--- config.mk ---
export PLATFORM = ihp-sg13g2
export DESIGN_NAME = dmux4way_dispatch
export DESIGN_NICKNAME = d
export VERILOG_FILES = /design/src/rtl/dmux4way_pkg.sv /design/src/rtl/rr_pick4.sv /design/src/rtl/dmux4way_dispatch.sv
export SDC_FILE = /design/constraint.sdc
export NUM_CORES = 1
export LEC_CHECK = 0
export ABC_AREA = 1
export BUFFER_PORTS_ARGS = -buffer_cell sg13g2_buf_2
export CAP_MARGIN = 25
export CORE_UTILIZATION = 28
export CTS_CLUSTER_DIAMETER = 200
export DETAILED_ROUTE_END_ITERATION = 8
export GPL_TIMING_DRIVEN = 0
export PLACE_DENSITY = 0.53
export SETUP_SLACK_MARGIN = 0.02
export SLEW_MARGIN = 40
export SYNTH_ARGS = -nofsm -noshare
export SYNTH_HDL_FRONTEND = slang
export SYNTH_SLANG_ARGS = --single-unit
--- constraint.sdc ---
create_clock -name clk -period 1.3 [get_ports clk]
set_clock_uncertainty 0.15 [all_clocks]
set_input_delay 0.13 -clock clk [delete_from_list [all_inputs] [get_ports clk]]
set_output_delay 0.13 -clock clk [all_outputs]
set_load 0.1 [all_outputs]
--- src/rtl/dmux4way_pkg.sv ---
// dmux4way_pkg: shared channel constants, dispatcher state type and select decode
package dmux4way_pkg;
  localparam int NUM_CH = 4;
  localparam int SEL_W = 2;
  typedef enum logic {EMPTY, FULL} state_t;
  function automatic logic [NUM_CH-1:0] onehot(input logic [SEL_W-1:0] s);
    return NUM_CH'(1) << s;
  endfunction
endpackage

--- src/rtl/rr_pick4.sv ---
// rr_pick4: first enabled channel at or after ptr, wrapping modulo 4
module rr_pick4
  import dmux4way_pkg::*;
(
  input  logic [SEL_W-1:0]  ptr,
  input  logic [NUM_CH-1:0] en,
  output logic [SEL_W-1:0]  pick,
  output logic              any
);
  // scan farthest-first so the nearest enabled channel wins
  always_comb begin
    pick = '0;
    for (int k = NUM_CH - 1; k >= 0; k--)
      if (en[ptr + SEL_W'(k)]) pick = ptr + SEL_W'(k);
  end
  assign any = |en;
endmodule

--- src/rtl/dmux4way_dispatch.sv ---
// dmux4way_dispatch: round-robin 1-to-4 dispatcher with a one-entry holding register
// Optional per-channel saturating delivery counters under DMUX4WAY_DISPATCH_CNT_EN.
module dmux4way_dispatch
  import dmux4way_pkg::*;
#(
  parameter int W  = 4,
  parameter int CW = 8
) (
  input  logic              clk,
  input  logic              reset,
  input  logic [NUM_CH-1:0] cfg_en,
  input  logic              in_valid,
  input  logic [W-1:0]      in_data,
  output logic              in_ready,
  output logic [NUM_CH-1:0] out_valid,
  output logic [W-1:0]      out_data,
  input  logic [NUM_CH-1:0] out_ready,
  output logic [SEL_W-1:0]  out_sel,
  output logic              busy
`ifdef DMUX4WAY_DISPATCH_CNT_EN
  ,
  output logic [NUM_CH*CW-1:0] beat_cnt,
  input  logic                 cnt_clr
`endif
);
  state_t r_state, w_nstate;
  logic [SEL_W-1:0] r_ptr, r_tgt, w_pick;
  logic [W-1:0] r_data;
  logic w_any, w_accept, w_deliver;
  rr_pick4 u_pick (.ptr(r_ptr), .en(cfg_en), .pick(w_pick), .any(w_any));
  assign busy      = r_state == FULL;
  assign w_deliver = busy & out_ready[r_tgt];
  assign in_ready  = w_any & (~busy | out_ready[r_tgt]);
  assign w_accept  = in_valid & in_ready;
  assign out_valid = busy ? onehot(r_tgt) : '0;
  assign out_data  = busy ? r_data : '0;
  assign out_sel   = busy ? r_tgt : '0;
  always_comb begin
    w_nstate = w_accept ? FULL : (w_deliver ? EMPTY : r_state);
  end
  // the held target is latched at accept, so mask changes never retarget it
  always_ff @(posedge clk or posedge reset) begin
    if (reset) begin
      r_state <= EMPTY;
      r_ptr   <= '0;
      r_tgt   <= '0;
      r_data  <= '0;
    end else begin
      r_state <= w_nstate;
      if (w_accept) begin
        r_data <= in_data;
        r_tgt  <= w_pick;
        r_ptr  <= w_pick + SEL_W'(1);
      end
    end
  end
`ifdef DMUX4WAY_DISPATCH_CNT_EN
  for (genvar c = 0; c < NUM_CH; c++) begin : g_cnt
    logic [CW-1:0] r_cnt;
    always_ff @(posedge clk or posedge reset) begin
      if (reset) r_cnt <= '0;
      else if (cnt_clr) r_cnt <= '0;
      else if (w_deliver && r_tgt == SEL_W'(c) && r_cnt != '1) r_cnt <= r_cnt + CW'(1);
    end
    assign beat_cnt[c*CW +: CW] = r_cnt;
  end
`endif
endmodule

# == Word-level counts from Yosys, hierarchy flattened ==
# Index checks and enable logic that the tools add are counted.
# totals
regBits,9
wordCells,40
# op_classes
n_addsub,4
order_cmp,5
shift,1
n_mux,19
bitwise,5
reduce_logical,2
# ops
operator,n
< comparator 2 x 3 -> 1 bit (second input constant),5
binary-select mux 1 bit (select 2 bit),5
two-way mux 2 bit,5
two-way mux 4 bit,2
two-way mux 1 bit,7
adder 2 x 1 -> 2 bit (second input constant),2
adder 2 bit (second input constant),2
OR reduction 4 bit,1
left shift 1 x 2 -> 4 bit (first input constant),1
bitwise AND 1 bit,3
nonzero test 2 bit,1
inverter 1 bit,1
OR 1 bit,1

# == Depth between registers and ports, before layout ==
# Gate-level depths: netlist of the first run.
# logic_depth
depth_word,8
depth_mapped,11
mapped_depth_nobuf,11

# == Modules after synthesis ==
# From an unflattened synthesis of the first run, not the netlist that was laid out.
# unflattened
hier_cells,114
area_unflattened_um2,1360.8
# modules_own_cells
mod,n_inst,cells_per_inst,area_per_inst_um2,seq_area_each_um2
dmux4way_dispatch,1,70,923.5,440.9
rr_pick4,1,44,437.3,0.0

# == Worst setup path after synthesis of the first run ==
# No wires, ideal clock.
# synth_timing
path_kind,register -> output
startpoint,register r_state (netlist: busy)
endpoint,output out_valid[1]
t_arrival_ps,1337
slack_ps,-317
stages_incl_launch_ff,4
n_path_buf,1
path_cell_list,dfrbpq_1 -> buf_8 -> nand2_1 -> nor2_1
# synth_between
elab_chain_len,1
# synth_lines
element,line,source
start: declaration,dmux4way_dispatch.sv:26,"state_t r_state, w_nstate;"
start signal: assignment,dmux4way_dispatch.sv:49,r_state <= w_nstate;
two-way mux 4 bit,dmux4way_dispatch.sv:35,assign out_valid = busy ? onehot(r_tgt) : '0;
end: declaration,dmux4way_dispatch.sv:15,"output logic [NUM_CH-1:0] out_valid,"
# Every way passes these cells.

# == Final worst setup path of the first run ==
# layout_timing
startpoint,register r_ptr[0]
endpoint,register r_ptr[1]
# layout_between
elab_chain_len,8
# layout_lines
element,line,source
start: declaration,dmux4way_dispatch.sv:27,"logic [SEL_W-1:0] r_ptr, r_tgt, w_pick;"
start signal: assignment,dmux4way_dispatch.sv:53,r_ptr <= w_pick + SEL_W'(1);
adder 2 bit,rr_pick4.sv:14,if (en[ptr + SEL_W'(k)]) pick = ptr + SEL_W'(k);
binary-select mux 1 bit (select 2 bit),rr_pick4.sv:14,
two-way mux 1 bit (not written as such),rr_pick4.sv:14,
two-way mux 2 bit (3 in a row),rr_pick4.sv:14,
two-way mux 2 bit (*),rr_pick4.sv:14,
adder 2 x 1 -> 2 bit (*),dmux4way_dispatch.sv:53,
# Mark *: on every way between the ends. The rest lies on a longest branch, timed or not. The select of a mux whose other input is x is not followed.
# A chain may end at the register's enable or synchronous reset.

==> results.ini, run 1 <==
[logic_synthesis]
syn_area_um2 = 1290
ys_types = 22
syn-num-nets = 119
ys_top_cells_by_count = nand2_1, inv_1, dfrbpq_1, nor2_1, nand3_1
dominantRegCellSynth = dfrbpq_1
yosys.area.top_type = dfrbpq_1
synthTopCellsByArea = dfrbpq_1, nand2_1, inv_1, mux2_1, nand2_2
synth_top_cell_area_share = 0.342
netlist_instances = 104
seq_area_frac_synth = 0.342
ys_seq_elements = 9
ys_warn_count = 1
synth.avg_cell_area_um2 = 12.4
synth_most_common_cell = nand2_1

[critical_path]
cp.required_ns = 1.18
worstPathArrival_ns = 1.07
cp-end-kind = flip-flop
crit_slowest_cell = dfrbpq_2
crit_path_cell_trace = buf_1, nand2_1, nand2_1, nand2_1, nand2_1, nand2_1, nand3_1, nand2_2, nor2b_2, nor2_1, nor2_1
cpPeakStageDelay_ns = 0.24
start_kind = flip-flop
setup.worst_path.class = flip-flop to flip-flop
critPathMaxFanout = 7
cpLargestDelayFamily = simple AND/OR/NAND/NOR gates
crit_buf_inv = 1
cp_common_cell = nand2_1

[layout]
final_util = 0.384
final_nets = 154
syn2layout_area_growth_pct = 28.4
drive_gt1_frac = 0.413
n_antenna_cell = 0
n_fill_cell = 307

[drt]
vias_per_cell = 4.91
wire_per_inst_um = 18.7
vias = 677
drc = 0
dr.first_iter.drc_count = 19
postRouteAntennaNets = 0
totalWireLength_um = 2580
first_pass_iters = 4

[flow_run]
cap_violations = 0

[status]
status = finished clean

[sta]
fin_tns_setup_ns = 0
clock.fmax_mhz = 845
slew_violations = 0
holdWs_ns = 0.0135
drv_fanout = 0
relSlewSlack = 0.911
setup_viol = 0
fin_crit_ns = 1.18
period_share = 0.911
worstMarginPinSlew_ns = 0.222
rsz0062_at_grt = false
finalHoldViolCount = 0

[floorplanning]
die_w_um = 103
start_util = 0.299
n_tap_cell = 0
die_y_um = 103
coreArea_um2 = 4320
row_count = 17
dieArea_um2 = 10600
io_pins = 27

[power_and_ir_drop]
leakage_nw = 171
peakVddDrop_uv = 8880
finalPower_mw = 2.26
power_density_nw_per_um2 = 1360

[placement]
dp_hpwl_um = 2140
gp_congestion = 0.464
portBuffers = 26

[clocking]
cts_hold_buffers = 0
cts_tree = built
cts_root_buf = buf_2
cts_buffers = 3
htree_num_levels = 1
clockBufferDepth = 2
clock_latency_ns = 0.15
path_clk_slew_ns = 0.06
clock-sinks = 9

[global_route]
first_global_vias = 735
grt_pass1_wl_um = 4260
grt_use_total = 0.0350
overflow = 0
grt_max_degree = 9
antenna_found_initial = 0

[hold_path]
min_path_type = primary input to flip-flop

-- worst paths after layout --
check,start,end,slack [ns],cells after the start
worst max-delay path,r_ptr[0]$_DFFE_PP0P_,r_ptr[1]$_DFFE_PP0P_,0.12,11
worst min-delay path,in_data[0],r_data[0]$_DFFE_PP0P_,0.01,2
worst max register to register,r_ptr[0]$_DFFE_PP0P_,r_ptr[1]$_DFFE_PP0P_,0.12,11
worst min register to register,r_data[2]$_DFFE_PP0P_,r_data[2]$_DFFE_PP0P_,0.17,1
max in group asynchronous,reset,r_tgt[0]$_DFFE_PP0P_,0.67,3
min in group asynchronous,reset,r_tgt[1]$_DFFE_PP0P_,0.05,2
-- state kept, by name, indices dropped and copies added, names as in the netlist --
signal  count
busy        1
r_ptr       2
r_data      4
r_tgt       2
-- final cells by class --
cell class	instances	area (um2)	share of cell area
buffer	2	47.2	0.0285
clock buffer	3	27.2	0.0164
clock inverter	1	5.44	0.00329
inverter	20	125	0.0756
multi-input combinational	73	709	0.428
sequential	9	448	0.271
timing repair buffer	30	294	0.177
-- metrics by stage --
step / cells / setup slack [ns] / cell area [um2]
6_report: 138 / 0.116 / 1660
5_1_grt: 138 / 0.0168 / 1660
4_1_cts: 136 / 0.0743 / 1610
3_5_place_dp: 132 / 0.0645 / 1560
3_3_place_gp: 130 / 0.0853 / 1540
2_1_floorplan: 104 / 0.0953 / 1310
-- power breakdown --
part,internal [mW],switching [mW]
clock network,0.0481,0.0576
logic,0.459,1.01
registers,0.580,0.100
-- kinds of logic after synthesis --
| family | after synthesis | share of synthesized area |
|---|---|---|
| DFF | 9 | 0.342 |
| muxes | 4 | 0.0563 |
| AOI/OAI and AO/OA | 8 | 0.0605 |
| buffers and inverters | 22 | 0.127 |
| xor gates and xnor gates | 1 | 0.0113 |
| and+or+nand+nor | 60 | 0.404 |
-- routing by layer --
layer | part of all wire | routed length, um | global-route usage
Metal5 | 0 | 0 | 0
Metal4 | 0.0093 | 24 | 0
Metal3 | 0.38 | 993 | 0.0481
Metal2 | 0.61 | 1570 | 0.0987
-- cells in the final DEF, fill, tap and decap left out --
master / instances
nor3_1: 1
buf_4: 5
a21oi_2: 2
buf_1: 3
nand2_2: 7
nor3_2: 1
buf_8: 2
a21oi_1: 2
buf_2: 25
nor4_2: 1
nor2b_1: 2
dfrbpq_2: 4
dfrbpq_1: 5
nand2b_1: 1
nand3_1: 7
nor2_2: 5
nor2_1: 5
inv_4: 3
and3_1: 1
nand2_1: 27
o21ai_1: 4
inv_1: 18
xnor2_1: 1
mux2_1: 4
nor2b_2: 2
-- what timing repair did --
item                                    4_1_cts  5_1_grt
resized for setup                             5        7
endpoints found under the setup margin        5        4
setup buffers                                 0        2
(Power assumes the default switching activity.)
==> run 2, diff against run 1 <==
--- a/config.mk
+++ b/config.mk
@@ -5,14 +5,14 @@
 export SDC_FILE = /design/constraint.sdc
 export NUM_CORES = 1
 export LEC_CHECK = 0
-export ABC_AREA = 1
 export BUFFER_PORTS_ARGS = -buffer_cell sg13g2_buf_2
 export CAP_MARGIN = 25
-export CORE_UTILIZATION = 28
+export CORE_AREA = 18 18 81 84
 export CTS_CLUSTER_DIAMETER = 200
 export DETAILED_ROUTE_END_ITERATION = 8
+export DIE_AREA = 0 0 99 102
 export GPL_TIMING_DRIVEN = 0
-export PLACE_DENSITY = 0.53
+export PLACE_DENSITY = 0.52
 export SETUP_SLACK_MARGIN = 0.02
 export SLEW_MARGIN = 40
 export SYNTH_ARGS = -nofsm -noshare
==> constraint.sdc (replaced) <==
create_clock -name clk -period 1.1 [get_ports clk]
set_clock_uncertainty 0.15 [all_clocks]
set_input_delay 0.11 -clock clk [delete_from_list [all_inputs] [get_ports clk]]
set_output_delay 0.11 -clock clk [all_outputs]
set_load 0.1 [all_outputs]
==> run 2 against run 1 <==
Net effect: critical path depth fell by 7; flip-flop and latch count did not move; setup slack got worse by 0.096 ns; critical path type is now flip-flop to output port; largest cell class unchanged; largest power group unchanged.
==> results.ini, run 2 <==
[placement]
dp_hpwl_um = 1780
portBuffers = 26
placed_area_um2 = 1260
dp_slack_ns = -0.211
gp_congestion = 0.436

[layout]
n_fill_cell = 277
syn2layout_area_growth_pct = 49.3
n_antenna_cell = 0
final_util = 0.369
drive_gt1_frac = 0.446
largest_reg_flops = 4
design_area_um2 = 1480
top_regs = r_data (4), r_ptr (2), r_tgt (2)
top_register = r_data
layout_common_cells = buf_2, mux2_1, nand2b_1
final_nets = 117
final_common_cell = buf_2

[sta]
setup_ws_ns = 0.0201
slew_violations = 0
finalHoldViolCount = 0
period_share = 0.982
setup_viol = 0
holdWs_ns = 0.00615
rsz0062_at_grt = true
fin_crit_ns = 1.08
worstMarginPinSlew_ns = 0.233
clock.fmax_mhz = 926
relSlewSlack = 0.907
drv_fanout = 0

[drt]
drc = 0
postRouteAntennaNets = 0
first_pass_iters = 3
dr.first_iter.drc_count = 21
wire_per_inst_um = 22.9
vias_per_cell = 5.09
vias = 514
totalWireLength_um = 2320

[logic_synthesis]
ys_top_cells_by_count = dfrbpq_1, mux2_1, nand2b_1, and2_1, nor2_1
seq_area_frac_synth = 0.445
netlist_instances = 60
ys_seq_elements = 9
dominantRegCellSynth = dfrbpq_1
syn_area_um2 = 991
yosys.area.top_type = dfrbpq_1
synth_top_cell_area_share = 0.445
synth.avg_cell_area_um2 = 16.5
synthTopCellsByArea = dfrbpq_1, mux2_1, nand2b_1, and2_1, nor2_1
ys_types = 18
syn-num-nets = 75
ys_warn_count = 1

[clocking]
clock_latency_ns = 0.15
htree_num_levels = 1
clockBufferDepth = 2
cts_root_buf = buf_2
cts_tree = built
path_clk_slew_ns = 0.05
cts_buffers = 3
clock-sinks = 9

[critical_path]
setup.worst_path.class = flip-flop to output port
cp-end-kind = output port
cpPeakStageDelay_ns = 0.21
start_kind = flip-flop
r2r_start = r_tgt[0]$_DFFE_PP0P_
crit_slowest_cell = dfrbpq_2
cp.required_ns = 0.84
critPathMaxFanout = 4
crit_path_cell_trace = mux2_2, nor2_2, nor3_2, buf_8
worstPathArrival_ns = 0.82
cp-startpoint = r_tgt[0]$_DFFE_PP0P_

[floorplanning]
dieArea_um2 = 10100
coreArea_um2 = 4010
die_y_um = 102
start_util = 0.247
die_w_um = 99
n_tap_cell = 0
row_count = 17
io_pins = 27

[power_and_ir_drop]
power_density_nw_per_um2 = 1500
leakage_nw = 166
finalPower_mw = 2.22
peakVddDrop_uv = 3480

[global_route]
overflow = 0
grt_use_total = 0.0322
grt_use_metal2 = 0.0898
grt_max_degree = 9
grt_busiest_layer = Metal2
first_global_vias = 560
antenna_found_initial = 0
grt_pass1_wl_um = 3560
grtUsagemetal3 = 0.0438
metal4_usage = 0

[flow_run]
cap_violations = 0

[hold_path]
min_path_type = primary input to asynchronous set/reset pin

[status]
status = finished clean

-- run 2: changes by cell type in the layout (fill, tap and decap cells not counted), moves of 3 or more --
cell / change
inv_4: -3
buf_4: -3
nand3_1: -6
nand2_2: -6
inv_1: -15
and2_1: +4
buf_1: +3
nand2b_1: +6
dlygate4sd3_1: +4
nand2_1: -26
mux2_1: +5
-- run 2: logic make-up after synthesis --
logic type / synth area share
compound gates: 0.0495
buf+inv: 0.0165
flops: 0.445
mux: 0.185
simple gates: 0.304
-- run 2: power by group --
group | internal (mW) | switching (mW)
sequential | 0.655 | 0.0920
combinational | 0.482 | 0.869
clock | 0.0568 | 0.0655
total | 1.19 | 1.03
-- run 2: final cells by class --
class / instances / area, um2 / share of cell area
Multi-Input combinational cell: 48 / 559 / 0.378
Sequential cell: 9 / 446 / 0.302
Timing Repair Buffer: 37 / 423 / 0.286
Clock buffer: 3 / 27.2 / 0.0184
Inverter: 3 / 18.1 / 0.0123
Clock inverter: 1 / 5.44 / 0.00368
-- run 2: final timing paths --
check	end	slack, ns	cells after the start
worst max-delay path	in_ready	0.02	4
worst min-delay path	r_data[3]$_DFFE_PP0P_	0.006	2
worst max register to register	r_ptr[0]$_DFFE_PP0P_	0.05	5
worst min register to register	r_data[0]$_DFFE_PP0P_	0.17	1
max in group asynchronous	r_tgt[0]$_DFFE_PP0P_	0.49	3
min in group clk	busy$_DFFE_PP0P_	0.01	3
-- run 2: timing repair --
| action | 4_1_cts | 5_1_grt |
|---|---|---|
| endpoints found under the setup margin | 12 | 13 |
| setup buffers | 4 | 2 |
| pin swaps | 3 | 3 |
| hold endpoints to repair | 4 | 0 |
| gates resized for setup | 7 | 4 |
| hold buffers | 4 | 0 |
-- run 2: worst max-delay path: cells and delay by family (launching register included) --
kind | cells | cell delay (ns)
mux | 1 | 0.19
simple gates | 2 | 0.15
buf+inv | 1 | 0.12
flops | 1 | 0.21
-- run 2: metrics by stage --
stage | setup TNS (ns) | std cells
2_1_floorplan | -1.95 | 60
3_3_place_gp | -1.52 | 86
3_5_place_dp | -1.68 | 87
4_1_cts | 0 | 99
5_1_grt | -0.0450 | 101
6_report | 0 | 101
-- run 2: metal layers --
layer | vias to the layer above | share of wire | wire, um
Metal1 | 293 | - | -
Metal2 | 221 | 0.61 | 1410
Metal3 | 0 | 0.39 | 902
Metal4 | 0 | 0 | 0
Metal5 | - | 0 | 0
==> run 3, diff against run 2 <==
--- a/config.mk
+++ b/config.mk
@@ -12,6 +12,7 @@
 export DETAILED_ROUTE_END_ITERATION = 8
 export DIE_AREA = 0 0 99 102
 export GPL_TIMING_DRIVEN = 0
+export HOLD_SLACK_MARGIN = 0.12
 export PLACE_DENSITY = 0.52
 export SETUP_SLACK_MARGIN = 0.02
 export SLEW_MARGIN = 40
==> run 3 against run 2 <==
Net effect: cell count is 0.99% higher; first-iteration DRC count grew 9.5%; non-clock buffer count is 1 higher; flip-flop and latch count is the same; via count increased by 1.6%; die area did not move; hold slack gained 0.00073 ns; register-to-register slack barely moved; clock-buffer cell count did not move; critical path depth stayed put; global-route usage unchanged; cell area increased by 1.1%.
==> results.ini, run 3 (synthesized netlist as in run 2, its figures left out) <==
[layout]
multi_input_area_um2 = 559
top_regs = r_data (4), r_ptr (2), r_tgt (2)
layout_common_cells = buf_2, mux2_1, nand2b_1
final_cells = 102
final_nets = 118
syn2layout_area_growth_pct = 50.9
final_common_cell = buf_2
final_util = 0.373
top_register = r_data
ff_latch_area_um2 = 446
n_antenna_cell = 0
drive_gt1_frac = 0.441
n_fill_cell = 276
largest_reg_flops = 4

[placement]
dp_hpwl_um = 1780
dp_cells = 87
portBuffers = 26
gp_congestion = 0.436
dp_slack_ns = -0.211

[sta]
relSlewSlack = 0.910
slew_violations = 0
fin_tns_setup_ns = 0
fin_crit_ns = 1.08
finalHoldViolCount = 0
worstMarginPinSlew_ns = 0.227
rsz0062_at_grt = true
setup_viol = 0
period_share = 0.980
clock.fmax_mhz = 927
drv_fanout = 0
setup_ws_ns = 0.0216
holdWs_ns = 0.00688

[global_route]
first_global_vias = 563
overflow = 0
grt_use_total = 0.0322
grt_pass1_wl_um = 3580
grt_max_degree = 9
antenna_found_initial = 0

[critical_path]
critPathMaxFanout = 4
cp-end-kind = output port
setup.worst_path.class = flip-flop to output port
start_kind = flip-flop
cp.required_ns = 0.84
worstPathArrival_ns = 0.82

[power_and_ir_drop]
combPwrFrac = 0.609
p_sw_mw = 1.03
power_density_nw_per_um2 = 1490
clkPwrFrac = 0.055
p_seq_frac = 0.336
peakVddDrop_uv = 3570
leakage_nw = 165
sw_frac_of_total = 0.462
intPower_mw = 1.20

[clocking]
clock-sinks = 9
htree_num_levels = 1
cts_buffers = 3
cts_hold_buffers = 5
path_clk_slew_ns = 0.05
cts_tree = built
clock_latency_ns = 0.15
cts_root_buf = buf_2
clockBufferDepth = 2

[drt]
vias_per_cell = 5.12
drc = 0
postRouteAntennaNets = 0
vias = 522
dr.first_iter.drc_count = 23
wire_per_inst_um = 22.6
first_pass_iters = 3
totalWireLength_um = 2300

[floorplanning]
dieArea_um2 = 10100
row_count = 17
coreArea_um2 = 4010
die_w_um = 99
io_pins = 27
start_util = 0.247
die_y_um = 102
n_tap_cell = 0

[hold_path]
min_path_type = primary input to flip-flop

[flow_run]
cap_violations = 0

[status]
status = finished clean

-- run 3: cell count changes in the layout (fill, tap and decap cells not counted) --
cell,previous run,this run
dlygate4sd3_1,4,5
-- run 3: per-stage QoR --
step	power, mW	cell area (um2)
2_1_floorplan	1.72	1020
3_3_place_gp	1.95	1250
3_5_place_dp	1.96	1260
4_1_cts	2.19	1450
5_1_grt	2.33	1500
6_report	2.22	1500
-- run 3: worst max-delay path, cell delays in order, from the launching register on --
cell,delay [ns]
dfrbpq_2,0.21
mux2_2,0.19
nor2_2,0.09
nor3_2,0.06
buf_8,0.12
-- run 3: routing by layer --
| metal | global-route usage | wire [um] |
|---|---|---|
| Metal2 | 0.0898 | 1380 |
| Metal3 | 0.0438 | 922 |
| Metal4 | 0 | 0 |
| Metal5 | 0 | 0 |
-- run 3: repair_timing --
action	CTS	global route
resized for setup	7	4
pin swaps	3	3
hold endpoints to repair	6	1
setup buffers	4	2
endpoints found under the setup margin	12	13
-- run 3: final cells by class --
type | instances | share of cell area
Multi-Input combinational cell | 48 | 0.374
Sequential cell | 9 | 0.299
Timing Repair Buffer | 38 | 0.294
Clock buffer | 3 | 0.0182
Inverter | 3 | 0.0121
Clock inverter | 1 | 0.00364
-- run 3: final timing paths --
check	start	end	slack [ns]	cells past startpoint
max in group asynchronous	reset	r_ptr[0]$_DFFE_PP0P_	0.12	4
min in group asynchronous	reset	r_data[3]$_DFFE_PP0P_	0.39	3
hold / removal	in_valid	busy$_DFFE_PP0P_	0.007	3
hold reg to reg	r_data[0]$_DFFE_PP0P_	r_data[0]$_DFFE_PP0P_	0.17	1
setup / recovery	r_tgt[0]$_DFFE_PP0P_	in_ready	0.02	4
setup reg to reg	r_tgt[0]$_DFFE_PP0P_	r_ptr[0]$_DFFE_PP0P_	0.06	5
-- run 3: power by group through the flow --
stage          combinational (mW)  sequential (mW)  clock, mW
3_5_place_dp                 1.20            0.759          0
3_3_place_gp                 1.20            0.752          0
5_1_grt                      1.42            0.768      0.143
4_1_cts                      1.31            0.754      0.126
6_report                     1.35            0.747      0.122
2_1_floorplan               0.960            0.765          0
